--- config.mk ---
export PLATFORM = ihp-sg13g2
export DESIGN_NAME = branch_predictor_btb
export DESIGN_NICKNAME = d
export VERILOG_FILES = /design/src/rtl/bp_pkg.sv /design/src/rtl/bp_sat_ctr.sv /design/src/rtl/branch_predictor_btb.sv
export SDC_FILE = /design/constraint.sdc
export NUM_CORES = 1
export LEC_CHECK = 0
export BUFFER_PORTS_ARGS = -buffer_cell sg13g2_buf_1
export CAP_MARGIN = 10
export CORE_UTILIZATION = 35
export DETAILED_ROUTE_END_ITERATION = 7
export GPL_ROUTABILITY_DRIVEN = 0
export PLACE_DENSITY_LB_ADDON = 0.08
export SETUP_SLACK_MARGIN = 0.5
export SLEW_MARGIN = 40
export SYNTH_ARGS = -nofsm -noshare
export SYNTH_HDL_FRONTEND = slang
export SYNTH_SLANG_ARGS = --single-unit
--- constraint.sdc ---
create_clock -name clk -period 5.38 [get_ports clk]
set_input_delay 0.269 -clock clk [delete_from_list [all_inputs] [get_ports clk]]
set_output_delay 0.269 -clock clk [all_outputs]
set_load 0.005 [all_outputs]
--- src/rtl/bp_pkg.sv ---
// Shared definitions for the branch predictor / BTB.
// Holds control opcodes, pc_sel encodings, the BTB entry layout and
// opcode classification helpers.
// Entry fields are sized for the largest supported configuration
// (PCW <= 32, CTR_W <= 8); narrower builds zero-extend into them.
package bp_pkg;

  localparam logic [3:0] OP_BEQ = 4'b1000;
  localparam logic [3:0] OP_BLT = 4'b1001;
  localparam logic [3:0] OP_BLE = 4'b1010;
  localparam logic [3:0] OP_JAL = 4'b1100;
  localparam logic [3:0] OP_JLR = 4'b1101;
  localparam logic [3:0] OP_JRI = 4'b1111;

  localparam logic [1:0] PCSEL_SEQ   = 2'b00;
  localparam logic [1:0] PCSEL_PRED  = 2'b01;
  localparam logic [1:0] PCSEL_REDIR = 2'b10;

  localparam int unsigned BP_PCW_MAX   = 32;
  localparam int unsigned BP_CTR_W_MAX = 8;

  typedef struct packed {
    logic                    valid;
    logic [BP_PCW_MAX-1:0]   tag;
    logic [BP_PCW_MAX-1:0]   target;
    logic [BP_CTR_W_MAX-1:0] ctr;
  } btb_entry_t;

  // Conditional branches: direction comes from EX
  function automatic logic is_cond_op(input logic [3:0] op);
    return (op == OP_BEQ) || (op == OP_BLT) || (op == OP_BLE);
  endfunction

  // Jumps: always taken
  function automatic logic is_uncond_op(input logic [3:0] op);
    return (op == OP_JAL) || (op == OP_JLR) || (op == OP_JRI);
  endfunction

endpackage

--- src/rtl/bp_sat_ctr.sv ---
// Saturating up/down counter next-value logic.
// Ports: ctr (current value), up (1 = increment, 0 = decrement),
//        ctr_next_c (combinational next value, clamped at 0 and all-ones).
module bp_sat_ctr #(
  parameter int unsigned CTR_W = 2
) (
  input  logic [CTR_W-1:0] ctr,
  input  logic             up,
  output logic [CTR_W-1:0] ctr_next_c
);

  localparam logic [CTR_W-1:0] CTR_MAX = {CTR_W{1'b1}};

  always_comb begin
    ctr_next_c = ctr;
    if (up) begin
      if (ctr != CTR_MAX) ctr_next_c = ctr + CTR_W'(1);
    end else begin
      if (ctr != '0) ctr_next_c = ctr - CTR_W'(1);
    end
  end

endmodule

--- src/rtl/branch_predictor_btb.sv ---
// Direct-mapped branch target buffer with per-entry saturating direction
// counters. IF gets a combinational taken/target prediction for fetch_pc;
// control instructions resolved in EX train the table and raise flush only
// on a misprediction.
// Ports: clk, rst (async active-high); fetch_pc -> pred_taken/pred_target;
//        ex_* resolve port -> flush, pc_sel, redirect_pc.
// Optional macro BP_STATS_EN adds stat_branches / stat_mispredicts
// (16-bit saturating event counters).
module branch_predictor_btb
  import bp_pkg::*;
#(
  parameter int unsigned PCW     = 16,
  parameter int unsigned IW      = 16,
  parameter int unsigned ENTRIES = 8,
  parameter int unsigned CTR_W   = 2
) (
  input  logic           clk,
  input  logic           rst,
  input  logic [PCW-1:0] fetch_pc,
  output logic           pred_taken,
  output logic [PCW-1:0] pred_target,
  input  logic           ex_valid,
  input  logic [IW-1:0]  ex_ir,
  input  logic [PCW-1:0] ex_pc,
  input  logic           ex_taken,
  input  logic [PCW-1:0] ex_target,
  input  logic           ex_pred_taken,
  input  logic [PCW-1:0] ex_pred_target,
  output logic           flush,
  output logic [1:0]     pc_sel,
  output logic [PCW-1:0] redirect_pc
`ifdef BP_STATS_EN
  ,
  output logic [15:0]    stat_branches,
  output logic [15:0]    stat_mispredicts
`endif
);

  localparam int unsigned IDX_W = $clog2(ENTRIES);

  btb_entry_t       btb_q [ENTRIES];
  logic [CTR_W-1:0] ctr_next [ENTRIES];

  logic [3:0]       opcode;
  logic [IDX_W-1:0] f_idx;
  logic [IDX_W-1:0] e_idx;
  logic             f_hit;
  logic             e_hit;
  logic             resolve;
  logic             actual_taken;
  logic             mispredict;
  logic             unused_ir_bits;

  assign opcode         = ex_ir[IW-1:IW-4];
  assign unused_ir_bits = ^ex_ir[IW-5:0];

  // Fetch-side lookup from registered table state
  assign f_idx = fetch_pc[IDX_W-1:0];
  assign f_hit = btb_q[f_idx].valid &&
                 (btb_q[f_idx].tag == BP_PCW_MAX'(fetch_pc[PCW-1:IDX_W]));

  always_comb begin
    pred_taken  = 1'b0;
    pred_target = '0;
    if (f_hit) begin
      pred_taken  = btb_q[f_idx].ctr[CTR_W-1];
      pred_target = btb_q[f_idx].target[PCW-1:0];
    end
  end

  // Resolve-side classification and misprediction detection
  assign e_idx        = ex_pc[IDX_W-1:0];
  assign e_hit        = btb_q[e_idx].valid &&
                        (btb_q[e_idx].tag == BP_PCW_MAX'(ex_pc[PCW-1:IDX_W]));
  assign resolve      = ex_valid && (is_cond_op(opcode) || is_uncond_op(opcode));
  assign actual_taken = is_uncond_op(opcode) || ex_taken;

  always_comb begin
    mispredict = 1'b0;
    if (resolve) begin
      mispredict = (actual_taken != ex_pred_taken) ||
                   (actual_taken && (ex_target != ex_pred_target));
    end
  end

  // PC-update mux select; a redirect overrides the fetch prediction
  always_comb begin
    flush       = mispredict;
    redirect_pc = '0;
    pc_sel      = pred_taken ? PCSEL_PRED : PCSEL_SEQ;
    if (mispredict) begin
      pc_sel      = PCSEL_REDIR;
      redirect_pc = actual_taken ? ex_target : ex_pc + PCW'(1);
    end
  end

  // One counter-update instance per entry
  for (genvar i = 0; i < ENTRIES; i++) begin : g_ctr
    bp_sat_ctr #(.CTR_W(CTR_W)) u_sat_ctr (
      .ctr        (btb_q[i].ctr[CTR_W-1:0]),
      .up         (actual_taken),
      .ctr_next_c (ctr_next[i])
    );
  end

  // Table training: update on hit, allocate weakly-taken on taken miss
  always_ff @(posedge clk or posedge rst) begin
    if (rst) begin
      for (int i = 0; i < ENTRIES; i++) begin
        btb_q[i] <= '{valid: 1'b0, tag: '0, target: '0, ctr: BP_CTR_W_MAX'(1)};
      end
    end else if (resolve) begin
      if (e_hit) begin
        btb_q[e_idx].ctr <= BP_CTR_W_MAX'(ctr_next[e_idx]);
        if (actual_taken) btb_q[e_idx].target <= BP_PCW_MAX'(ex_target);
      end else if (actual_taken) begin
        btb_q[e_idx] <= '{valid:  1'b1,
                          tag:    BP_PCW_MAX'(ex_pc[PCW-1:IDX_W]),
                          target: BP_PCW_MAX'(ex_target),
                          ctr:    BP_CTR_W_MAX'(1) << (CTR_W - 1)};
      end
    end
  end

`ifdef BP_STATS_EN
  // Saturating event counters
  always_ff @(posedge clk or posedge rst) begin
    if (rst) begin
      stat_branches    <= '0;
      stat_mispredicts <= '0;
    end else begin
      if (resolve && (stat_branches != 16'hFFFF))
        stat_branches <= stat_branches + 16'd1;
      if (mispredict && (stat_mispredicts != 16'hFFFF))
        stat_mispredicts <= stat_mispredicts + 16'd1;
    end
  end
`endif

endmodule

* After elaboration in Yosys (flattened, before gate mapping)
Index checks and enable logic that the tools add are counted.
Word-level totals: register bits after elaboration 584, input bits 85, output and inout bits 36, logic and storage cells 146
Cells by class: add/sub/neg operators 17, $lt $le $gt $ge 3, eq/ne operators 18, multiplexer cells 52, bitwise operators 2, reduce and logical (&&, ||, !) cells 22
Operator list (number):
- 584-bit bitwise mux | 3
- 584-bit 2-to-1 mux | 3
- 73-bit demux with 3-bit select | 3
- 73-bit binary-select mux with 3-bit select | 2
- 73-bit 2-to-1 mux | 5
- 32-bit by 13-bit == test with 1-bit output | 2
- 2-bit 2-to-1 mux | 27
- 16-bit 2-to-1 mux | 3
- 40-bit 2-to-1 mux | 1
- 4-bit == test, second input constant | 6
- 2-bit nonzero test | 9
- 16-bit by 1-bit adder with 16-bit output, second input constant | 1
- 2-bit by 1-bit adder with 2-bit output, second input constant | 8
- 16-bit inequality test | 1
- 2-bit inequality test, second input constant | 8
- 2-bit by 1-bit subtractor with 2-bit output, second input constant | 8
- 4-bit greater-or-equal comparator, second input constant | 2
- 8-bit 2-to-1 mux | 1
- 3-bit NOT with 4-bit output | 2
- 1-bit logical OR | 7
- 2-bit binary-select mux with 3-bit select | 1
- 1-bit logical AND | 5
- 4-bit by 1-bit less-than comparator with 1-bit output, second input constant | 1
- 1-bit 2-to-1 mux | 3
- other kinds (2) | 2

* Longest topological paths before layout
Gate-level depths: netlist of run 1.
word-level depth 12, mapped depth 14, depth with buffers taken out 8

* Modules after synthesis
A second synthesis of run 1 with hierarchy kept.
Unflattened totals: cells, all modules 1109, area total of the unflattened synthesis 26157.6 um2
Modules (own cells, without submodules):
- branch_predictor_btb | instances 1, cells an instance 1061, area each 25722.1 um2, sequential area each 12541.1 um2
- bp_sat_ctr | instances 8, cells an instance 6, area each 54.4 um2, sequential area each 0.0 um2

* Worst setup path before layout of run 1
Ideal clock, no wire load.
kind input to output, start input port ex_pc[2], end output port redirect_pc[15], arrival time 1.650 ns, required time 5.111 ns, slack 3.461 ns, cell stages on the path 13, path buffers 5, cells stage by stage buf_16 buf_8 buf_4 and3_1 buf_4 and4_1 and4_1 buf_2 nand4_1 or3_1 nand3_1 o21ai_1 nor2_1
On the way: word-level cells in the longest chain between the ends 3
RTL lines:
- start: declaration | RTL line branch_predictor_btb.sv:24 | input logic [PCW-1:0] ex_pc,
- 16-bit by 1-bit adder with 16-bit output | RTL line branch_predictor_btb.sv:93 | redirect_pc = actual_taken ? ex_target : ex_pc + PCW'(1);
- 16-bit 2-to-1 mux | RTL line branch_predictor_btb.sv:93
- 16-bit 2-to-1 mux | RTL line branch_predictor_btb.sv:91 | if (mispredict) begin
- end: declaration | RTL line branch_predictor_btb.sv:31 | output logic [PCW-1:0] redirect_pc
No other way between the ends.

* Worst setup path in the final report of run 1
start input port fetch_pc[0], end output port pred_target[8]
On the way: word-level cells in the longest chain between the ends 7
RTL lines:
- start: declaration | RTL line branch_predictor_btb.sv:19 | input logic [PCW-1:0] fetch_pc,
- 3-bit NOT with 4-bit output (not written as such) * | RTL line branch_predictor_btb.sv:59, branch_predictor_btb.sv:60, branch_predictor_btb.sv:67
- 73-bit binary-select mux with 3-bit select * | RTL line branch_predictor_btb.sv:59, branch_predictor_btb.sv:60, branch_predictor_btb.sv:67
- 73-bit 2-to-1 mux (not written as such) * (2 in series) | RTL line branch_predictor_btb.sv:67 | pred_target = btb_q[f_idx].target[PCW-1:0];
- 32-bit by 13-bit == test with 1-bit output | RTL line branch_predictor_btb.sv:60 | (btb_q[f_idx].tag == BP_PCW_MAX'(fetch_pc[PCW-1:IDX_W]));
- 1-bit logical AND | RTL line branch_predictor_btb.sv:59 | assign f_hit = btb_q[f_idx].valid &&
- 16-bit 2-to-1 mux * | RTL line branch_predictor_btb.sv:65 | if (f_hit) begin
- end: declaration | RTL line branch_predictor_btb.sv:21 | output logic [PCW-1:0] pred_target,
Every way passes the cells marked *; elsewhere a longest branch is shown, timed or not. The select of a mux whose other input is x is not followed.

==> results of run 1 <==
[layout make-up]
type / instances / area [um2] / area share
sequential: 256 / 12500 / 0.445
multi-input combinational: 733 / 11900 / 0.424
timing repair buffer: 260 / 1890 / 0.0670
clock buffer: 41 / 1660 / 0.0591
inverter: 24 / 132 / 0.00470
[cells in the mapped netlist, drive strengths merged (5+ instances only)]
library cell / number / area [um2]
a21o: 5 / 63.5
a21oi: 32 / 290
a221oi: 11 / 160
a22oi: 17 / 184
and2: 33 / 299
and3: 8 / 102
and4: 5 / 72.6
buf: 110 / 1290
dfrbpq: 256 / 12500
inv: 24 / 132
mux2: 295 / 5350
mux4: 75 / 2860
nand2: 34 / 265
nand2b: 11 / 105
nand3: 12 / 109
nand3b: 8 / 102
nand4: 13 / 142
nor2: 46 / 345
nor2b: 12 / 116
nor3: 14 / 127
nor4: 9 / 120
o21ai: 29 / 263
or2: 10 / 90.7
xnor2: 42 / 610
xor2: 10 / 145
[layer usage]
layer	global-route usage	routed length, um
Metal3	0.143	28700
Metal5	0	32
Metal4	0	1270
Metal2	0.188	29500
[per-stage QoR]
stage          utilization  area (um2)  setup WS [ns]
3_5_place_dp         0.364       26500           1.68
2_1_floorplan            -       25900          0.578
4_1_cts              0.386       28200           1.80
5_1_grt              0.386       28200           1.63
6_report             0.386       28200           2.00
3_3_place_gp         0.364       26500           1.71
[report_power, final]
group	total (mW)	internal (mW)	switching, mW
logic	0.703	0.429	0.274
registers	3.24	3.08	0.162
clock network	1.57	0.986	0.578
total	5.51	4.49	1.01
[critical path: stages]
cell     delay, ns
buf_1         0.24
buf_1         0.27
buf_1         0.27
buf_1         0.27
mux4_1        0.19
mux2_1        0.15
xnor2_1       0.08
nand4_1       0.21
nor4_2        0.58
buf_1         0.33
and2_1        0.14
buf_1         0.09
[how the worst max path moves through the flow]
| stage | from | to | depth (start not counted) |
|---|---|---|---|
| after floorplan | rst | btb_q[0] | 1 |
| after global placement | ex_pc[1] | btb_q[484] | 13 |
| after detailed placement | ex_pc[1] | btb_q[487] | 13 |
| after CTS | fetch_pc[0] | pred_target[0] | 12 |
| after global routing | fetch_pc[0] | pred_target[0] | 12 |
| final | fetch_pc[0] | pred_target[8] | 12 |
[cells in the final DEF (no fill, tap or decap), types with 11 or more instances in the layout]
cell,netlist,routed
mux2_1,295,295
buf_1,64,260
dfrbpq_1,256,256
mux4_1,75,75
nor2_1,43,43
xnor2_1,42,42
and2_1,33,33
a21oi_1,32,32
buf_16,3,32
nand2_1,29,29
o21ai_1,29,29
inv_1,23,23
a22oi_1,17,17
nor3_1,14,14
nand4_1,13,13
nand3_1,12,12
a221oi_1,11,11
[cells by family after synthesis]
family / count (synthesis) / synth area share
mux: 370 / 0.317
flops: 256 / 0.484
buf+inv: 134 / 0.0548
simple gates: 217 / 0.0779
xor+xnor: 52 / 0.0291
compound gates: 94 / 0.0371
==> results.json, run 1 <==
{
  "status": "finished, final reports clean",
  "synth_cell_types": 36,
  "fp.dieW_um": 307,
  "irDropWorstVdd_uv": 1760,
  "drt_iter0_drc": 455,
  "fmax_mhz": 296,
  "rsz0062_at_grt": "false",
  "worstHoldPathCells": 2,
  "cts_made_buffers": 41,
  "fill_cells": 4376,
  "synthCells": 1123,
  "track_usage": 0.0819,
  "synth-seq-cells": 256,
  "hp-start": "ex_pc[8]",
  "start_util": 0.355,
  "regToRegEndpoint": "btb_q[480]",
  "diodes": 0,
  "ys.flop_type": "dfrbpq_1",
  "clockRootBuffer": "buf_8",
  "r2r_cells": 9,
  "clk_path_buf_depth": 3,
  "worst_setup_path_start_kind": "primary input",
  "clk-insertion-delay-late_ns": 0.31,
  "largest_register_ff_count": 256,
  "p_leak_nw": 2980,
  "antenna_found_initial": 0,
  "grt_max_degree": 9,
  "drive_gt1_frac": 0.0419,
  "syn2layout_area_growth_pct": 8.73,
  "clk_pin_slew_ns": 0.03,
  "io_buffers": 108,
  "taps": 0,
  "setup_viol": 0,
  "synth_nets": 1208,
  "hold_path_class": "primary input to register",
  "fanout_violations": 0,
  "p_total_mw": 5.51,
  "r2r_setup_slack_ns": 2.75,
  "die_area_um2": 94300,
  "cp.arrival_ns": 3.11,
  "min_period_ns": 3.38,
  "regMostFlops": "btb_q",
  "cts_tree": "built",
  "cap_violations": 0,
  "seq_area_frac_synth": 0.484,
  "coreArea_um2": 72900,
  "top_regs": "btb_q x256",
  "dp.cells": 1273,
  "drt-wirelength-per-cell_um": 45.3,
  "relSlewSlack": 0.742,
  "syn_area_per_cell_um2": 23.1,
  "final_cell_count_no_fill": 1314,
  "hold_viol_final": 0,
  "r2r-start": "btb_q[189]",
  "setup_tns_ns": 0,
  "dr.pass1.iters": 4,
  "critPathMaxFanout": 8,
  "h-tree-depth": 3,
  "dieHeight_um": 307,
  "p_per_area_nw_per_um2": 196,
  "drt-total-wl_mm": 59.5,
  "ys_warn_count": 1,
  "viasPerCell": 7.11,
  "dp_hpwl_mm": 44.1,
  "num_vias": 9339,
  "timing.hold.ws_ns": 0.268,
  "remaining_drc_errors": 0,
  "synth_area_um2": 25900,
  "postCtsSetupBuffers": 0,
  "cts.sinks": 256,
  "cts-resized-gates": 0,
  "slew_violations": 0,
  "grt_pass1_vias": 10529,
  "min_to": "btb_q[410]",
  "grt-ovfl-total": 0,
  "timing.final.crit_share": 0.629,
  "worst_pin_slew_ns": 0.646,
  "cp.required_ns": 5.11,
  "clock_skew_ns": 0.0116,
  "fin_nets": 1401,
  "ant_nets": 0,
  "rows": 71,
  "grt_pass1_wl_mm": 86.2,
  "path_class": "primary input to output pin",
  "end_kind": "output pin",
  "top_level_ports": 121,
  "ctsHoldBuffers": 0
}
No activity file was read; power rests on OpenSTA's default activity.
==> run 2: changes to the inputs <==
Settings changed: ABC_AREA set to 1.
Clock period 5.38 ns to 3.5 ns, I/O delays scaled along.
==> results.json, run 2 <==
{
  "power_frac_comb": 0.160,
  "diodes": 0,
  "yosysMostFrequentCell": "nand2_1",
  "p_switching_mw": 2.17,
  "p_per_area_nw_per_um2": 291,
  "synth_top_area_share": 0.421,
  "top_regs": "btb_q x256",
  "io_buffers": 108,
  "synth_area_um2": 29800,
  "clk_pin_slew_ns": 0.02,
  "synth_nets": 2392,
  "grt-ovfl-total": 0,
  "synth_commonest_cells": "nand2_1 (591), o21ai_1 (398), dfrbpq_1 (256)",
  "ys.flop_type": "dfrbpq_1",
  "cts_made_buffers": 41,
  "dp.cells": 2492,
  "status": "finished, final reports clean",
  "grt_pass1_vias": 16074,
  "fanout_violations": 0,
  "synthCells": 2307,
  "irDropWorstVdd_uv": 8800,
  "critPathMaxFanout": 8,
  "drt-wirelength-per-cell_um": 34.0,
  "setup_tns_ns": 0,
  "dr.pass1.iters": 5,
  "taps": 0,
  "die_area_um2": 107000,
  "p_leak_nw": 3310,
  "rows": 76,
  "synth-simple-area-share": 0.241,
  "antenna_found_initial": 1,
  "wl_metal2_mm": 40.7,
  "crit_family": "simple AND/OR/NAND/NOR gates",
  "clockPowerShare": 0.280,
  "timing.final.crit_share": 0.791,
  "grt_max_degree": 9,
  "grt_pass1_wl_mm": 125,
  "seq_area_frac_synth": 0.421,
  "fp.dieW_um": 327,
  "coreArea_um2": 83700,
  "slowest_delay_ns": 0.56,
  "worst_setup_path_start_kind": "primary input",
  "syn_area_per_cell_um2": 12.9,
  "slew_violations": 0,
  "hold_path_class": "primary input to register",
  "drt-total-wl_mm": 86.1,
  "clk-insertion-delay-late_ns": 0.27,
  "synth_compound_area_frac": 0.198,
  "synth_xor_xnor_area_share": 0.00925,
  "clock_skew_ns": 0.00587,
  "h-tree-depth": 3,
  "cap_violations": 0,
  "track_usage": 0.105,
  "synth-seq-cells": 256,
  "remaining_drc_errors": 0,
  "clockRootBuffer": "buf_16",
  "wl_metal4_mm": 2.09,
  "final_util": 0.389,
  "ant_nets": 0,
  "path_class": "primary input to register",
  "regMostFlops": "btb_q",
  "yosys.area.top_type": "dfrbpq_1",
  "final_common_cell": "nand2_1",
  "p_seq_frac": 0.560,
  "critical_path.slowest_cell": "nor3_2",
  "cp.required_ns": 3.63,
  "ctsHoldBuffers": 0,
  "relSlewSlack": 0.686,
  "cp.arrival_ns": 2.90,
  "cts.sinks": 256,
  "path_cells": "buf_1, buf_1, nor3_2, nand2_1, nand2_1, nor2_1, nand2_1, nand2_1, nand2_1, nor2_1, nand2_1, nor2_1, nand2_2, nand2_2, buf_1, nor2_1, buf_2, nand2_1, o21ai_1",
  "cts-resized-gates": 1,
  "synth_area_leaders": "dfrbpq_1 (42%), nand2_1 (14%), o21ai_1 (12%)",
  "final_cell_count_no_fill": 2533,
  "wl_metal3_mm": 43.3,
  "fmax_mhz": 361,
  "worst_pin_slew_ns": 0.788,
  "fin_nets": 2620,
  "min_period_ns": 2.77,
  "synth_comb_area_leader": "simple AND/OR/NAND/NOR gates",
  "layout_common_cells": "nand2_1 (591), o21ai_1 (398), buf_1 (361)",
  "postCtsSetupBuffers": 0,
  "p_int_mw": 7.29,
  "drive_gt1_frac": 0.0375,
  "synth_cell_types": 30,
  "setup_viol": 0,
  "num_vias": 15937,
  "hold_viol_final": 0,
  "critPathMostFrequentCell": "nand2_1",
  "clk_path_buf_depth": 3,
  "cp_num_buf_inv": 4,
  "viasPerCell": 6.29,
  "p_sw_frac": 0.230,
  "dp_hpwl_mm": 67.8,
  "start_util": 0.356,
  "largest_register_ff_count": 256,
  "cts_tree": "built",
  "muxShareOfSynthArea": 0.0195,
  "rsz0062_at_grt": "true",
  "drt_iter0_drc": 792,
  "syn2layout_area_growth_pct": 9.19,
  "fill_cells": 5523,
  "end_kind": "register",
  "ys_warn_count": 1,
  "top_level_ports": 121,
  "dieHeight_um": 327
}
## run 2: cell type report
class,instances,area (um2),share of cell area
timing repair buffer,386,2900,0.0891
clock buffer,41,1860,0.0571
sequential,256,12500,0.385
multi-input combinational,1614,14000,0.429
inverter,236,1300,0.0398
## run 2: path summary, 6_finish.rpt
path / from / end / slack, ns / cells after the start
worst max-delay path: ex_pc[2] / btb_q[118] / 0.73 / 19
worst min-delay path: ex_pc[10] / btb_q[339] / 0.16 / 3
worst max register to register: btb_q[560] / btb_q[118] / 1.33 / 15
worst min register to register: btb_q[366] / btb_q[366] / 0.30 / 2
max in group asynchronous: rst / btb_q[231] / 2.30 / 6
min in group asynchronous: rst / btb_q[385] / 0.22 / 2
## run 2: logic make-up (layout without fill, tap and decap cells)
kind of cell | after synthesis | count (layout)
xor gates and xnor gates | 19 | 19
AOI/OAI and AO/OA | 638 | 638
DFF | 256 | 256
muxes | 32 | 32
and+or+nand+nor | 925 | 925
buffers and inverters | 437 | 663
## run 2: per-layer routing
metal,share of wire,vias up,global-route usage
Metal4,0.024,0,0.000755
Metal1,-,8168,-
Metal3,0.50,291,0.190
Metal5,0,-,0
Metal2,0.47,7478,0.231
## run 2: worst reg2reg max path, delay by kind of cell, from the launching register on
family,cells,stage delay (ns)
flip-flops,1,0.19
buffers and inverters,2,0.45
AO/OA/AOI/OAI,1,0.05
AND/OR/NAND/NOR,12,1.35
## run 2: through the flow
| step | hold WS, ns | area (um2) | total power, mW | worst slack (ns) |
|---|---|---|---|---|
| after global placement | 0.289 | 30700 | 6.79 | 0.453 |
| after global routing | 0.125 | 32600 | 9.88 | 0.472 |
| after CTS | 0.108 | 32600 | 9.47 | 0.636 |
| final | 0.161 | 32600 | 9.47 | 0.732 |
| after detailed placement | 0.294 | 30700 | 6.83 | 0.433 |
| after floorplan | 0.271 | 29800 | 6.38 | 0.928 |
## run 2: power groups by stage
stage	Sequential (mW)	Combinational (mW)	Clock (mW)
floorplan	5.23	1.15	0
global placement	5.32	1.47	0
detailed placement	5.33	1.50	0
CTS	5.30	1.51	2.66
global route	5.37	1.73	2.79
finish	5.30	1.52	2.65
==> run 3: changes to the inputs <==
Clock period 3.5 ns to 2.8 ns, I/O delays scaled along.
==> results.json, run 3 (synthesized netlist as in run 2, its figures left out) <==
{
  "status": "finished, final reports clean",
  "drive_gt1_frac": 0.0575,
  "path_cells": "buf_2, buf_2, buf_1, buf_2, buf_2, buf_1, buf_1, buf_1, a21oi_1, o21ai_1, nand3_1, nor2b_1, nor3_1, buf_1",
  "remaining_drc_errors": 0,
  "clk_pin_slew_ns": 0.02,
  "grt_pass1_vias": 16213,
  "clk_path_buf_depth": 3,
  "die_area_um2": 107000,
  "fmax_mhz": 470,
  "coreArea_um2": 83700,
  "drt-total-wl_mm": 86.1,
  "clock_skew_ns": 0.00421,
  "final_common_cell": "nand2_1",
  "cp_num_buf_inv": 9,
  "dp.cells": 2525,
  "dr.pass1.iters": 5,
  "critPathMostFrequentCell": "buf_1",
  "worst_setup_path_start_kind": "primary input",
  "relSlewSlack": 0.796,
  "layout_common_cells": "nand2_1 (590), o21ai_1 (398), buf_1 (356)",
  "syn2layout_area_growth_pct": 11.5,
  "crit_family": "buffers and inverters",
  "critPathMaxFanout": 8,
  "wl_metal4_mm": 1.87,
  "timing.hold.ws_ns": 0.120,
  "taps": 0,
  "dp_hpwl_mm": 67.9,
  "cp.arrival_ns": 1.99,
  "setup_viol": 0,
  "cts.sinks": 256,
  "clk-insertion-delay-late_ns": 0.27,
  "wl_metal3_mm": 43.8,
  "track_usage": 0.105,
  "timing.final.crit_share": 0.760,
  "fp.dieW_um": 327,
  "top_regs": "btb_q x256",
  "ant_nets": 0,
  "start_util": 0.356,
  "rsz0062_at_grt": "false",
  "regMostFlops": "btb_q",
  "io_buffers": 108,
  "cp.required_ns": 2.66,
  "irDropWorstVdd_uv": 20900,
  "cts_tree": "built",
  "hold_viol_final": 0,
  "grt_pass1_wl_mm": 125,
  "clockRootBuffer": "buf_16",
  "slew_violations": 0,
  "setup_tns_ns": 0,
  "path_class": "primary input to output pin",
  "slowest_delay_ns": 0.20,
  "top_level_ports": 121,
  "grt-ovfl-total": 0,
  "p_total_mw": 11.9,
  "hold_path_class": "primary input to register",
  "cap_violations": 0,
  "p_leak_nw": 3270,
  "viasPerCell": 6.27,
  "drt-wirelength-per-cell_um": 33.5,
  "final_util": 0.397,
  "fanout_violations": 0,
  "cts_made_buffers": 41,
  "diodes": 0,
  "grt_max_degree": 9,
  "end_kind": "output pin",
  "drt_iter0_drc": 890,
  "worst_pin_slew_ns": 0.513,
  "dieHeight_um": 327,
  "min_period_ns": 2.13,
  "antenna_found_initial": 0,
  "p_per_area_nw_per_um2": 358,
  "critical_path.slowest_cell": "buf_1",
  "wl_metal2_mm": 40.5,
  "num_vias": 16128,
  "largest_register_ff_count": 256,
  "fin_nets": 2660,
  "h-tree-depth": 3,
  "r2r_setup_slack_ns": 1.04,
  "rows": 76,
  "final_cell_count_no_fill": 2573
}
run 3: area by class of cell:
| cell class | count | area [um2] |
|---|---|---|
| fillers | 5511 | 50500 |
| multi-input cells | 1614 | 14000 |
| flip-flops and latches | 256 | 12500 |
| repair buffers | 426 | 3530 |
| clock buffers | 41 | 1860 |
| inverters | 236 | 1310 |
run 3: per-stage QoR:
stage | instance area (um2) | setup WS [ns]
3_5_place_dp | 31200 | 0.0925
2_1_floorplan | 29800 | 1.10
6_report | 33200 | 0.671
3_3_place_gp | 31200 | 0.142
4_1_cts | 33100 | 0.475
5_1_grt | 33200 | 0.500
run 3: path summary, 6_finish.rpt:
check                      cells past startpoint         from              to
max                                           14  fetch_pc[0]  pred_target[7]
min                                            3    ex_pc[10]      btb_q[120]
min reg2reg                                    2     btb_q[0]        btb_q[0]
max reg2reg                                   17   btb_q[561]       btb_q[45]
min in group asynchronous                      2          rst       btb_q[82]
max in group asynchronous                      6          rst      btb_q[482]
run 3: routing by layer:
layer | share of wire | GRT usage | vias to the layer above
Metal3 | 0.51 | 0.194 | 291
Metal1 | - | - | 8240
Metal2 | 0.47 | 0.227 | 7597
Metal5 | 0 | 0 | -
Metal4 | 0.022 | 0.000159 | 0
run 3: report_power, final:
| part | internal [mW] | switching, mW |
|---|---|---|
| combinational | 0.778 | 1.15 |
| clock | 2.13 | 1.20 |
| sequential | 6.22 | 0.413 |
run 3: what timing repair did:
| item | in CTS | in global routing |
|---|---|---|
| endpoints found under the hold margin | 0 | 0 |
| pin swaps | 4 | 5 |
| setup endpoints to repair | 29 | 104 |
| hold buffers | 0 | 0 |
| setup buffers | 3 | 4 |
| resized for setup | 15 | 24 |
run 3: tightest hold or removal path, stage by stage:
cell and delay, ns:
buf_1 0.12, nand2_1 0.06, o21ai_1 0.04
